[src/rtl/alu_seq_pkg.sv]
// Shared definitions for the sequential ALU: default width, op codes and FSM states.
package alu_seq_pkg;

    localparam int ALU_WIDTH_DEF = 32;

    typedef enum logic [3:0] {
        OP_AND  = 4'd0,
        OP_OR   = 4'd1,
        OP_XOR  = 4'd2,
        OP_ADDS = 4'd3,
        OP_ADDU = 4'd4,
        OP_SUBS = 4'd5,
        OP_SUBU = 4'd6,
        OP_SHRL = 4'd7,
        OP_SHLL = 4'd8,
        OP_SHRA = 4'd9,
        OP_MULU = 4'd10,
        OP_DIVU = 4'd11
    } op_e;

    typedef enum logic [1:0] {
        ST_IDLE = 2'd0,
        ST_MUL  = 2'd1,
        ST_DIV  = 2'd2,
        ST_DONE = 2'd3
    } state_e;

endpackage

[src/rtl/muldiv_seq.sv]
// Iterative unsigned multiply (shift-add) and restoring divide, one bit per step.
module muldiv_seq #(
    parameter int WIDTH = 32
) (
    input  logic             clk,
    input  logic             reset,
    input  logic             load,
    input  logic             step,
    input  logic             is_div,
    input  logic [WIDTH-1:0] in_0,
    input  logic [WIDTH-1:0] in_1,
    output logic             last,
    output logic [WIDTH-1:0] nxt_lo,
    output logic [WIDTH-1:0] nxt_hi
);

    localparam int CNT_W = $clog2(WIDTH + 1);

    logic [WIDTH-1:0] a_q;
    logic [WIDTH-1:0] hi_q;
    logic [WIDTH-1:0] lo_q;
    logic [CNT_W-1:0] cnt_q;

    logic [WIDTH:0]   mul_sum;
    logic [WIDTH:0]   div_sh;
    logic [WIDTH:0]   div_tr;

    // hi holds the partial product / remainder, lo the multiplier / quotient.
    assign mul_sum = {1'b0, hi_q} + (lo_q[0] ? {1'b0, a_q} : {(WIDTH + 1){1'b0}});
    assign div_sh  = {hi_q, lo_q[WIDTH-1]};
    assign div_tr  = div_sh - {1'b0, a_q};

    always_comb begin
        nxt_hi = hi_q;
        nxt_lo = lo_q;
        if (is_div) begin
            if (div_tr[WIDTH]) begin
                nxt_hi = div_sh[WIDTH-1:0];
                nxt_lo = {lo_q[WIDTH-2:0], 1'b0};
            end else begin
                nxt_hi = div_tr[WIDTH-1:0];
                nxt_lo = {lo_q[WIDTH-2:0], 1'b1};
            end
        end else begin
            nxt_hi = mul_sum[WIDTH:1];
            nxt_lo = {mul_sum[0], lo_q[WIDTH-1:1]};
        end
    end

    // The step in which the counter sits at one produces the final result.
    assign last = (cnt_q == CNT_W'(1));

    always_ff @(posedge clk or posedge reset) begin
        if (reset) begin
            a_q   <= '0;
            hi_q  <= '0;
            lo_q  <= '0;
            cnt_q <= '0;
        end else if (load) begin
            a_q   <= in_1;
            hi_q  <= '0;
            lo_q  <= in_0;
            cnt_q <= CNT_W'(WIDTH);
        end else if (step) begin
            a_q   <= a_q;
            hi_q  <= nxt_hi;
            lo_q  <= nxt_lo;
            cnt_q <= cnt_q - CNT_W'(1);
        end
    end

endmodule

[src/rtl/alu_seq.sv]
// Sequential ALU: single-cycle logic/arith/shift ops plus iterative MULU/DIVU.
//   state | meaning
//   IDLE  | waiting for start
//   MUL   | shift-add multiply in progress
//   DIV   | restoring divide in progress
//   DONE  | result registered, valid asserted
module alu_seq
    import alu_seq_pkg::*;
#(
    parameter int WIDTH = ALU_WIDTH_DEF,
    parameter int SH_W  = $clog2(WIDTH)
) (
    input  logic             clk,
    input  logic             reset,
    input  logic             start,
    input  logic [3:0]       op,
    input  logic [WIDTH-1:0] in_0,
    input  logic [WIDTH-1:0] in_1,
    output logic             busy,
    output logic             valid,
    output logic [WIDTH-1:0] out,
    output logic [WIDTH-1:0] out_hi,
    output logic             of,
    output logic             dz
);

    state_e state_q, state_d;

    logic             md_load;
    logic             md_last;
    logic             cap;
    logic [WIDTH-1:0] md_lo, md_hi;
    logic [WIDTH-1:0] alu_lo, alu_hi;
    logic             alu_of, alu_dz;
    logic [WIDTH-1:0] res_lo, res_hi;
    logic             res_of, res_dz;
    logic [WIDTH-1:0] sum, diff;
    logic [SH_W-1:0]  sh_amt;
    logic             in1_zero;

    assign sum      = in_0 + in_1;
    assign diff     = in_0 - in_1;
    assign sh_amt   = in_1[SH_W-1:0];
    assign in1_zero = (in_1 == '0);

    assign busy  = (state_q == ST_MUL) || (state_q == ST_DIV);
    assign valid = (state_q == ST_DONE);

    always_comb begin
        alu_lo = in_0;
        alu_hi = '0;
        alu_of = 1'b0;
        alu_dz = 1'b0;
        case (op_e'(op))
            OP_AND:  alu_lo = in_0 & in_1;
            OP_OR:   alu_lo = in_0 | in_1;
            OP_XOR:  alu_lo = in_0 ^ in_1;
            OP_ADDS: begin
                alu_lo = sum;
                alu_of = (in_0[WIDTH-1] == in_1[WIDTH-1]) && (sum[WIDTH-1] != in_0[WIDTH-1]);
            end
            OP_ADDU: alu_lo = sum;
            OP_SUBS: begin
                alu_lo = diff;
                alu_of = (in_0[WIDTH-1] != in_1[WIDTH-1]) && (diff[WIDTH-1] != in_0[WIDTH-1]);
            end
            OP_SUBU: alu_lo = diff;
            OP_SHRL: alu_lo = in_0 >> sh_amt;
            OP_SHLL: alu_lo = in_0 << sh_amt;
            OP_SHRA: alu_lo = $signed(in_0) >>> sh_amt;
            // Only the divide-by-zero case of DIVU completes here.
            OP_DIVU: begin
                alu_lo = '1;
                alu_hi = in_0;
                alu_dz = 1'b1;
            end
            default: alu_lo = in_0;
        endcase
    end

    always_comb begin
        state_d = state_q;
        md_load = 1'b0;
        cap     = 1'b0;
        res_lo  = alu_lo;
        res_hi  = alu_hi;
        res_of  = alu_of;
        res_dz  = alu_dz;
        case (state_q)
            ST_IDLE, ST_DONE: begin
                state_d = ST_IDLE;
                if (start) begin
                    if (op == OP_MULU) begin
                        state_d = ST_MUL;
                        md_load = 1'b1;
                    end else if (op == OP_DIVU && !in1_zero) begin
                        state_d = ST_DIV;
                        md_load = 1'b1;
                    end else begin
                        state_d = ST_DONE;
                        cap     = 1'b1;
                    end
                end
            end
            ST_MUL, ST_DIV: begin
                res_lo = md_lo;
                res_hi = md_hi;
                res_of = 1'b0;
                res_dz = 1'b0;
                if (md_last) begin
                    state_d = ST_DONE;
                    cap     = 1'b1;
                end
            end
            default: state_d = ST_IDLE;
        endcase
    end

    always_ff @(posedge clk or posedge reset) begin
        if (reset) begin
            state_q <= ST_IDLE;
        end else begin
            state_q <= state_d;
        end
    end

    always_ff @(posedge clk or posedge reset) begin
        if (reset) begin
            out    <= '0;
            out_hi <= '0;
            of     <= 1'b0;
            dz     <= 1'b0;
        end else if (cap) begin
            out    <= res_lo;
            out_hi <= res_hi;
            of     <= res_of;
            dz     <= res_dz;
        end
    end

    muldiv_seq #(
        .WIDTH (WIDTH)
    ) u_muldiv (
        .clk    (clk),
        .reset  (reset),
        .load   (md_load),
        .step   (busy),
        .is_div (state_q == ST_DIV),
        .in_0   (in_0),
        .in_1   (in_1),
        .last   (md_last),
        .nxt_lo (md_lo),
        .nxt_hi (md_hi)
    );

endmodule

[config.mk]
export PLATFORM = ihp-sg13g2
export DESIGN_NAME = alu_seq
export DESIGN_NICKNAME = d
export VERILOG_FILES = /design/src/rtl/alu_seq_pkg.sv /design/src/rtl/muldiv_seq.sv /design/src/rtl/alu_seq.sv
export SDC_FILE = /design/constraint.sdc
export NUM_CORES = 1
export LEC_CHECK = 0
export BUFFER_PORTS_ARGS = -buffer_cell sg13g2_buf_2
export CAP_MARGIN = 20
export CORE_UTILIZATION = 47
export CTS_BUF_LIST = sg13g2_buf_8
export CTS_CLUSTER_SIZE = 7
export DETAILED_ROUTE_END_ITERATION = 10
export PLACE_DENSITY = 0.7
export SLEW_MARGIN = 20
export SYNTH_ARGS = -nofsm -noshare
export SYNTH_HDL_FRONTEND = slang
export SYNTH_HIERARCHICAL = 1
export SYNTH_SLANG_ARGS = --single-unit
[constraint.sdc]
create_clock -name clk -period 3.9 [get_ports clk]
set_input_delay 0.585 -clock clk [delete_from_list [all_inputs] [get_ports clk]]
set_output_delay 0.585 -clock clk [all_outputs]
set_load 0.02 [all_outputs]
# After elaboration in Yosys (flattened, before gate mapping)
# Cells that the tools add are included.
# word_totals
ff_bits,170
latchBits,0
ram_bits,0
mem_bits_ro,0
inputBits,71
mem_count,0
# op_classes
addsub,5
multipliers,0
div_mod_pow,0
n_lt_le_gt_ge,0
eq_ne,20
shift,3
muxes,33
n_bitwise,3
reduce_logical,13
# ops
op,count
32-bit two-way mux,11
32-bit case mux with 9 select lines,1
32-bit by 33-bit adder with 33-bit output,1
33-bit by 32-bit subtractor with 33-bit output,1
32-bit adder,1
32-bit bitwise AND,1
32-bit zero test,1
32-bit bitwise OR,1
32-bit by 5-bit << shifter with 32-bit output,1
32-bit by 5-bit >> shifter with 32-bit output,1
32-bit by 5-bit >>> shifter with 32-bit output,1
32-bit subtractor,1
32-bit bitwise XOR,1
4-bit by 3-bit == test with 1-bit output (second input constant),4
4-bit == test (second input constant),4
1-bit two-way mux,13
6-bit two-way mux,2
4-bit by 2-bit == test with 1-bit output (second input constant),2
2-bit OR reduction,4
6-bit by 1-bit == test with 1-bit output (second input constant),1
2-bit two-way mux,3
6-bit by 1-bit subtractor with 6-bit output (second input constant),1
2-bit == test (second input constant),2
4-bit by 1-bit == test with 1-bit output (second input constant),1
other kinds (12),17

# Longest topological paths before layout
# Gate-level depths: netlist (run 1).
# logic_depth
ltp_word,8
depth_mapped,21
depth_no_buf,17

# Modules after synthesis
# Netlist (run 1), hierarchy kept.
# by_module_without_submodules
mod,n_inst,cells_each,area_per_inst_um2,seq_area_each_um2
alu_seq,1,1999,22331.6,3331.2
muldiv_seq,1,1404,17774.6,4996.9

# Least setup slack after synthesis (run 1)
# OpenSTA, ideal clock, no wires.
# synth_path
path_kind,register to register
start,reg u_muldiv.a_q[5]
end,reg out_hi[30]
setup_time_ps,127
arrival_time_ps,2313
setup_slack_ps,1460
stages_incl_launch_ff,21
period_less_slack_ps,2440
path_cell_list,dfrbpq_1 buf_16 a22oi_1 buf_1 nand3_1 a22oi_1 nor3_2 a221oi_1 buf_4 o21ai_1 nor4_2 nor2_1 o21ai_1 a221oi_1 nor3_2 a21oi_1 nor3_1 mux2_1 a21oi_1 o21ai_1 a22oi_1
# synth_via
elab_chain_len,4
# synth_lines
element,line_no,rtl
"start, declared",muldiv_seq.sv:19,logic [WIDTH-1:0] a_q;
"start signal, assigned",muldiv_seq.sv:60,a_q <= in_1;
"start signal, assigned",muldiv_seq.sv:65,a_q <= a_q;
32-bit two-way mux / 33-bit by 32-bit subtractor with 33-bit output (equally long branches),"muldiv_seq.sv:29, muldiv_seq.sv:31",
32-bit by 33-bit adder with 33-bit output / 32-bit two-way mux (equally long branches),"muldiv_seq.sv:29, muldiv_seq.sv:37",
32-bit two-way mux (*),muldiv_seq.sv:36,if (is_div) begin
via md_hi[30],alu_seq.sv:32,"logic [WIDTH-1:0] md_lo, md_hi;"
32-bit two-way mux (*),alu_seq.sv:89,case (state_q)
"end signal, assigned",alu_seq.sv:135,out_hi <= res_hi;
"end, declared",alu_seq.sv:22,"output logic [WIDTH-1:0] out_hi,"
# The timed path passes the listed nets; every way through them passes the cells marked *.
# A chain may end at the register's enable or synchronous reset.

# Worst setup path after layout (run 1)
# layout_path
start,reg u_muldiv.a_q[5]
end,reg out_hi[21]
# The elaborated chain is that of the path after synthesis.

==> Flow_metrics.wiki, run 1 <==
{| class="wikitable"
! Metric !! Value
|-
| Post-DP HPWL || 96.8 mm
|-
| CP Launch Type || flip-flop
|-
| X dimension of the die || 327 microns
|-
| Switching power summed over all nets || between 5000 and 6000 uW
|-
| GRT Metal2 Usage || between 30% and 40%
|-
| Pin count of the biggest net entering global routing || 17
|-
| Effective utilization at floorplan || between 40% and 50%
|-
| Worst Max-Slew Pin Slew || between 0.6 and 0.7 ns
|-
| Metal4 wire length || between 10 and 15 mm
|-
| Worst Clk Skew || roughly 0.016 ns
|-
| Maximum number of buffers from clock root to sink || 3
|-
| Count of buffers inserted at the top-level ports || about 140
|-
| Row Count || 76
|-
| Final setup violating endpoints || 0
|-
| Number of clock sinks || 170
|-
| Int Pwr || about 7000 uW
|-
| Clock latency on the worst-skew pair || ~0.33 ns
|-
| First-pass DRT Iterations || 5
|-
| Number of nets in the finished design || between 3000 and 4000
|-
| Worst-path fanout max || 8
|-
| Hold Slack || between 0.2 and 0.3 ns
|-
| Number of buffers and inverters on the critical path || 1
|-
| Synthesized area per cell || approximately 12 sq um
|-
| Total I/O pin count || ~140
|-
| Initial drt markers || between 2000 and 2500
|-
| Net switching share of the total power || between 40% and 50%
|-
| Number of cell instances on the worst register-to-register path || 17
|-
| Power Density || ~310 nW/um^2
|-
| Instance area at placement || between 40000 and 50000 sq um
|-
| Post-DR wirelength/cell || about 33 microns
|-
| Worst VDD drop || 16000 uV
|-
| Max stage delay cell, worst path || nand3_1
|-
| Highest-utilization routing layer at the global route stage || Metal2
|-
| Global-route wire length before repair || approximately 170 mm
|-
| Wire length on Metal2 || between 50 and 60 mm
|-
| Synth Warn # || 4
|-
| Cell repeated most along the worst path || o21ai_1
|-
| Die area || about 110000 sq um
|-
| Rel. slew slack || around 74%
|-
| Tap Count || 0
|-
| Total grt overflow || 0
|-
| Number of vias after detailed routing || between 20000 and 30000
|-
| Result of the run || finished with violations
|-
| Sequential share of power || a little under a third
|-
| Total stage count of the critical path || 17
|-
| Synthesized cell area || roughly 40000 sq um
|-
| Clock transition at path regs || ~0.03 ns
|-
| Metal4 track demand over resource || under 10%
|-
| Post-route cell area || about 42000 sq um
|-
| Required time of the worst setup path || roughly 4 ns
|-
| Htree depth || 5
|-
| Final number of max-transition violations || 0
|-
| P_leak || ~2.8 uW
|-
| Comb power frac || 56.9%
|-
| Post-Place Cells || between 3000 and 4000
|-
| Quantity of gates resized following cts || 0
|-
| Cell depth of the worst min-delay path || 2
|-
| Number of diodes added for antenna fixing || 0
|-
| Final setup TNS || 0 ns
|-
| Critical Path, Cell by Cell || buf_1 -> nand2b_2 -> o21ai_1 -> nor3_1 -> a221oi_1 -> a21oi_2 -> o21ai_1 -> a221oi_1 -> a221oi_1 -> o21ai_1 -> a21o_1 -> nand3_1 -> a21oi_1 -> xnor2_1 -> a21oi_1 -> a22oi_1 -> o21ai_1
|-
| Number of buffers created by CTS || just under 50
|-
| Number of cells produced by synthesis || roughly 3400
|-
| Arrival @ worst endpoint || 3.59 ns
|-
| Violations in the final reports || fanout limit
|-
| Min cycle time layout || around 3.4 ns
|-
| Cell family with most CP delay || compound AO/OA/AOI/OAI gates
|-
| Overall Global Routing Usage || approximately 14%
|-
| Clock share of power || a little under an eighth
|-
| Non-filler cells in the finished layout || 3568
|-
| Sequential area share after synthesis || between 20% and 30%
|-
| Number of unique standard cell types used by synthesis || 43
|-
| Crit-path max cell delay || 0.43 ns
|-
| Total wire length after detailed routing || 117 mm
|-
| Relative area change from synthesis to final layout || 3.95%
|-
| Number of max-fanout violations in the final report || 1
|-
| Post-CTS setup buffers || 0
|-
| Fmax || 0.295 GHz
|-
| Remaining antenna violation count || 0
|-
| Root buf cell || buf_8
|-
| Worst Hold Class || flip-flop to flip-flop
|-
| Proportion of layout cells with a drive suffix above 1 || between 6 and 7%
|-
| Max-Cap Viols || 0
|-
| RePlAce Congestion || around 0.58
|-
| CTS tree || done
|-
| Final count of hold timing violations || 0
|-
| Routed wl Metal3 || just over 50 mm
|-
| Final worst path period share || 86.8%
|-
| Core ar. || 83800 sq um
|-
| Setup repair after global routing missed its margin || false
|-
| Antenna violations before repair || 0
|-
| Via count of the first global-routing pass || about 24000
|-
| DR DRC count || 0
|-
| Type of the setup path with the least slack || flip-flop to flip-flop
|-
| Hold-fix buffers at CTS || 0
|-
| Post-synthesis sequential element count || between 150 and 200
|-
| Number of nets in the synthesized netlist || roughly 3500
|-
| Global-route track usage on Metal3 || 22.0%
|-
| Critical path endpoint category || flip-flop
|-
| Via-to-Cell Ratio || just over 7
|-
| Die span in y || between 300 and 400 microns
|}
## sequential cells by signal, indices dropped and copies added (netlist names)
name,flops
u_muldiv/a_q,32
u_muldiv/hi_q,32
dz,1
of,1
u_muldiv/lo_q,32
u_muldiv/cnt_q,6
out,32
state_q,2
out_hi,32
## cells in the mapped netlist (all sizes together)
cell type | count | area, sq um
nand3 | 96 | 871
nand4 | 53 | 577
buf | 397 | 3540
nand2b | 78 | 724
inv | 135 | 746
o21ai | 424 | 3850
and3 | 21 | 267
or4 | 12 | 176
nor3 | 91 | 862
mux2 | 182 | 3300
or3 | 12 | 152
nor4 | 35 | 414
a22oi | 124 | 1350
a21oi | 293 | 2700
xnor2 | 122 | 1770
mux4 | 11 | 419
nand3b | 13 | 165
dfrbpq | 170 | 8330
nor2 | 375 | 2730
a21o | 62 | 787
a221oi | 80 | 1160
or2 | 43 | 390
and4 | 7 | 103
nor2b | 99 | 902
nand2 | 362 | 2630
xor2 | 44 | 639
and2 | 62 | 562
## tightest hold or removal path, delay by kind of cell, from the launching register on
kind             cells  cell delay (ns)
flip-flops           1             0.17
AO/OA/AOI/OAI        1             0.04
AND/OR/NAND/NOR      1             0.03
## cells in the final DEF (no fill, tap or decap), types with 7 or more instances in the layout
cell type  Yosys  layout
or2_1         43      43
mux4_1        11      11
a21o_1        62      62
nand3b_1      13      13
xor2_1        44      44
o21ai_1      424     424
nand4_1       53      53
xnor2_1      122     122
nor4_1        32      32
mux2_1       182     182
buf_1        271     359
nand3_1       96      96
buf_2         84     144
inv_1        131     141
nand2_1      360     360
and2_1        62      62
a221oi_1      80      80
buf_8         15      49
nor2b_1       98      98
nor2_1       373     373
a22oi_1      124     124
dfrbpq_1     170     170
and3_1        19      19
or3_1         12      12
or4_1         11      11
a21oi_2        7       7
a21oi_1      286     286
nor3_1        86      86
nand2b_1      75      75
## final timing paths
kind	start	endpoint	slack (ns)
setup / recovery	u_muldiv/a_q[5]$_DFFE_PP0P_	out_hi[21]$_DFFE_PP0P_	0.51
hold / removal	out[7]$_DFFE_PP0P_	out[7]$_DFFE_PP0P_	0.28
setup reg to reg	u_muldiv/a_q[5]$_DFFE_PP0P_	out_hi[21]$_DFFE_PP0P_	0.51
hold reg to reg	out[7]$_DFFE_PP0P_	out[7]$_DFFE_PP0P_	0.28
max in group asynchronous	reset	u_muldiv/a_q[2]$_DFFE_PP0P_	2.28
min in group asynchronous	reset	u_muldiv/lo_q[16]$_DFFE_PP0P_	0.63
## power by group through the flow
| stage | clock network, uW | logic [uW] | registers, uW |
|---|---|---|---|
| global placement | 0 | 7010 | 3990 |
| CTS | 1490 | 7100 | 3980 |
| finish | 1490 | 7230 | 3990 |
| detailed placement | 0 | 7050 | 4000 |
| floorplan | 0 | 5500 | 3800 |
| global route | 1570 | 7930 | 4060 |
## cell families after synthesis
| kind of cell | Yosys count | synth area share [%] |
|---|---|---|
| AO/OA/AOI/OAI | 983 | 24.5 |
| multiplexers | 193 | 9.28 |
| AND/OR/NAND/NOR | 1359 | 28.7 |
| buffers and inverters | 532 | 10.7 |
| flip-flops | 170 | 20.8 |
| XOR/XNOR | 166 | 6.01 |
## per-stage QoR
step           power, uW  utilization [%]  setup WS, ns
2_1_floorplan       9300                -          1.35
3_3_place_gp       11000             48.3         0.629
3_5_place_dp       11100             48.3         0.562
4_1_cts            12600             49.7         0.556
5_1_grt            13600             49.7         0.252
6_report           12700             49.7         0.513
## per-layer routing
metal | vias to the layer above | part of all wire [%]
Metal1 | 12209 | -
Metal2 | 11924 | 46
Metal3 | 1388 | 44
Metal4 | 43 | 9.8
Metal5 | - | 0.24
## final cells by class
| cell class | count | area (sq um) |
|---|---|---|
| Clock buffer | 49 | 1160 |
| Clock inverter | 10 | 54.4 |
| Fill cell | 5306 | 42100 |
| Inverter | 135 | 746 |
| Multi-Input combinational cell | 2701 | 27500 |
| Sequential cell | 170 | 8330 |
| Timing Repair Buffer | 503 | 3910 |
Note: power is estimated with default switching activity, not from simulation.
==> inputs of run 2 (changes only) <==
SYNTH_HIERARCHICAL = not set   (was 1)
==> run 2 against run 1 <==
Net effect:
- routed wire length decreased by 5.0%
- first-iteration DRC count increased by 3.6%
- sequential share of layout area increased by 1.1 points
- power increased by 2.3%
- the run still ends with fanout limit unresolved
- non-clock buffer count decreased by 24
- global-route usage decreased by 0.068 points
- worst hold slack about the same
==> Flow_metrics.wiki, run 2 <==
{| class="wikitable"
! Metric !! Value
|-
| RePlAce Congestion || around 0.6
|-
| Global-route wire length before repair || around 160 mm
|-
| Count of buffers inserted at the top-level ports || between 100 and 150
|-
| Maximum number of buffers from clock root to sink || 3
|-
| Final worst path period share || between 80% and 90%
|-
| Comb power frac || 56.2%
|-
| Post-CTS setup buffers || 0
|-
| DR DRC count || 0
|-
| Critical path endpoint category || flip-flop
|-
| Via-to-Cell Ratio || 7.29
|-
| Violations in the final reports || fanout limit
|-
| Total I/O pin count || 139
|-
| Number of cells produced by synthesis || 3221
|-
| Prevailing post-synth register cell || dfrbpq_1
|-
| Post-route cell area || about 40000 sq um
|-
| Tap Count || 0
|-
| Synth Warn # || 1
|-
| Most repeated cell in the gate-level netlist after synthesis || o21ai_1
|-
| Fraction of the mapped netlist area in compound gates || between 20% and 30%
|-
| Final standard cell utilization of the core || between 40% and 50%
|-
| Quantity of gates resized following cts || 0
|-
| Number of nets in the synthesized netlist || 3292
|-
| Post-synthesis sequential element count || 170
|-
| Sequential area share after synthesis || around 22%
|-
| Number of clock sinks || 170
|-
| Final count of hold timing violations || 0
|-
| Number of nets in the finished design || approximately 3400
|-
| Fraction of the mapped netlist area in simple logic gates || between 20% and 30%
|-
| Switching power summed over all nets || 5700 uW
|-
| Required time of the worst setup path || 4.08 ns
|-
| Core ar. || between 70000 and 80000 sq um
|-
| Synthesized area per cell || 11.8 sq um
|-
| Pin count of the biggest net entering global routing || 17
|-
| Critical Path, Cell by Cell || buf_1 -> nor2b_1 -> o21ai_1 -> a221oi_1 -> o21ai_1 -> a221oi_1 -> a22oi_1 -> nor4_1 -> nor3_2 -> o21ai_1 -> and3_2 -> buf_1 -> buf_1 -> nor2_2 -> xnor2_1 -> a22oi_1 -> a22oi_1
|-
| Arrival @ worst endpoint || 3.43 ns
|-
| Remaining antenna violation count || 0
|-
| Worst Clk Skew || approximately 0.011 ns
|-
| Number of diodes added for antenna fixing || 0
|-
| Synthesized-area fraction occupied by xor and xnor cells || approximately 6.7%
|-
| Crit-path max cell delay || 0.32 ns
|-
| Die area || between 100000 and 150000 sq um
|-
| Max stage delay cell, worst path || nor4_1
|-
| Worst VDD drop || 12800 uV
|-
| Initial drt markers || between 2000 and 2500
|-
| Htree depth || 5
|-
| Multiplexer share of the synthesized area || 6.78%
|-
| Most area-hungry cell type in the Yosys netlist || dfrbpq_1
|-
| Post-DR wirelength/cell || approximately 33 microns
|-
| Total wire length after detailed routing || 111 mm
|-
| Final number of max-transition violations || 0
|-
| CP Launch Type || flip-flop
|-
| Hold-fix buffers at CTS || 0
|-
| Leading cell type in the layout, fill and taps excluded || o21ai_1
|-
| Proportion of layout cells with a drive suffix above 1 || just over 7%
|-
| Min cycle time layout || ~3.3 ns
|-
| X dimension of the die || between 300 and 400 microns
|-
| Clock share of power || between 10% and 20%
|-
| Largest family of logic cells by synthesized area || simple AND/OR/NAND/NOR gates
|-
| P_leak || around 2.7 uW
|-
| Result of the run || finished with violations
|-
| Sequential share of power || 32.3%
|-
| Rel. slew slack || ~76%
|-
| Root buf cell || buf_8
|-
| Cell types with the largest area share after synthesis || dfrbpq_1 22%, o21ai_1 9.0%, nand2_1 7.2%
|-
| Number of buffers created by CTS || 49
|-
| Die span in y || 320 microns
|-
| Worst Hold Class || flip-flop to flip-flop
|-
| Fmax || 0.307 GHz
|-
| Clock transition at path regs || 0.03 ns
|-
| Number of unique standard cell types used by synthesis || 44
|-
| CTS tree || done
|-
| Relative area change from synthesis to final layout || 3.70%
|-
| Via count of the first global-routing pass || 22748
|-
| Final setup violating endpoints || 0
|-
| Worst Max-Slew Pin Slew || a little over 0.6 ns
|-
| Clock latency on the worst-skew pair || approximately 0.32 ns
|-
| Number of vias after detailed routing || roughly 25000
|-
| Worst-path fanout max || 8
|-
| Synthesized cell area || between 30000 and 40000 sq um
|-
| Net switching share of the total power || 43.8%
|-
| Row Count || 74
|-
| Int Pwr || about 7300 uW
|-
| Type of the setup path with the least slack || flip-flop to flip-flop
|-
| Commonest cells in the synthesized netlist || 378 x o21ai_1, 377 x nand2_1, 284 x nor2_1, 261 x a21oi_1, 258 x buf_1
|-
| First-pass DRT Iterations || 5
|-
| Leading cell types in the layout, fill and taps excluded || 378 x o21ai_1, 377 x nand2_1, 339 x buf_1, 284 x nor2_1, 261 x a21oi_1
|-
| Instance area at placement || 38300 sq um
|-
| Setup repair after global routing missed its margin || false
|-
| Overall Global Routing Usage || 13.8%
|-
| Number of max-fanout violations in the final report || 1
|-
| Antenna violations before repair || 0
|-
| Proportion of netlist area held by the largest area contributor || 21.9%
|-
| Total grt overflow || 0
|-
| Power Density || about 330 nW/um^2
|-
| Final setup TNS || 0 ns
|-
| Post-DP HPWL || a little over 90 mm
|-
| Effective utilization at floorplan || ~48%
|-
| Max-Cap Viols || 0
|}
run 2: final cells by class:
cell class,instances,area [sq um]
inverters,138,795
clock inverters,10,54.4
multi-input cells,2528,25400
fillers,4964,40000
repair buffers,479,3730
flip-flops and latches,170,8330
clock buffers,49,1160
run 2: worst max-delay path, delay by kind of cell (launching register included):
kind	cells	cell delay [ns]
AOI/OAI and AO/OA	8	1.20
and+or+nand+nor	5	0.96
buffers and inverters	3	0.67
DFF	1	0.18
xor gates and xnor gates	1	0.12
run 2: layer usage:
metal   routed length [microns]  global-route usage, %  vias to the layer above
Metal4                    11300                   1.41                       64
Metal5                      659                  0.111                        -
Metal1                        -                      -                    11459
Metal2                    49800                   32.7                    11479
Metal3                    49300                   22.0                     1589
run 2: per-stage QoR:
| stage | total power, uW | std cells | worst slack (ns) | hold WS [ns] |
|---|---|---|---|---|
| after floorplan | 9610 | 3221 | 0.217 | 0.262 |
| after global routing | 13800 | 3374 | 0.443 | 0.299 |
| after detailed placement | 11300 | 3315 | 0.518 | 0.275 |
| after global placement | 11200 | 3315 | 0.540 | 0.275 |
| after CTS | 12900 | 3374 | 0.726 | 0.283 |
| final | 13000 | 3374 | 0.645 | 0.280 |
run 2: power groups by stage:
stage | registers, uW | clock network [uW] | logic (uW)
after floorplan | 4040 | 0 | 5570
after global placement | 4190 | 0 | 6960
after detailed placement | 4210 | 0 | 7130
after CTS | 4200 | 1490 | 7170
after global routing | 4290 | 1570 | 7990
final | 4210 | 1490 | 7320
run 2: final timing paths:
path                            depth (start not counted)                           end                          from  slack (ns)
worst min register to register                          2  u_muldiv.a_q[15]$_DFFE_PP0P_  u_muldiv.a_q[15]$_DFFE_PP0P_        0.28
worst min-delay path                                    2  u_muldiv.a_q[15]$_DFFE_PP0P_  u_muldiv.a_q[15]$_DFFE_PP0P_        0.28
worst max register to register                         17        out_hi[13]$_DFFE_PP0P_  u_muldiv.a_q[15]$_DFFE_PP0P_        0.65
worst max-delay path                                   17        out_hi[13]$_DFFE_PP0P_  u_muldiv.a_q[15]$_DFFE_PP0P_        0.65
min in group asynchronous                               3  u_muldiv.a_q[23]$_DFFE_PP0P_                         reset        0.78
max in group asynchronous                               6  u_muldiv.lo_q[7]$_DFFE_PP0P_                         reset        2.22
run 2: kinds of logic (layout without fill, tap and decap cells):
| group | Yosys count | in the layout |
|---|---|---|
| AOI/OAI and AO/OA | 948 | 948 |
| xor gates and xnor gates | 175 | 175 |
| buffers and inverters | 523 | 676 |
| DFF | 170 | 170 |
| muxes | 140 | 140 |
| and+or+nand+nor | 1265 | 1265 |
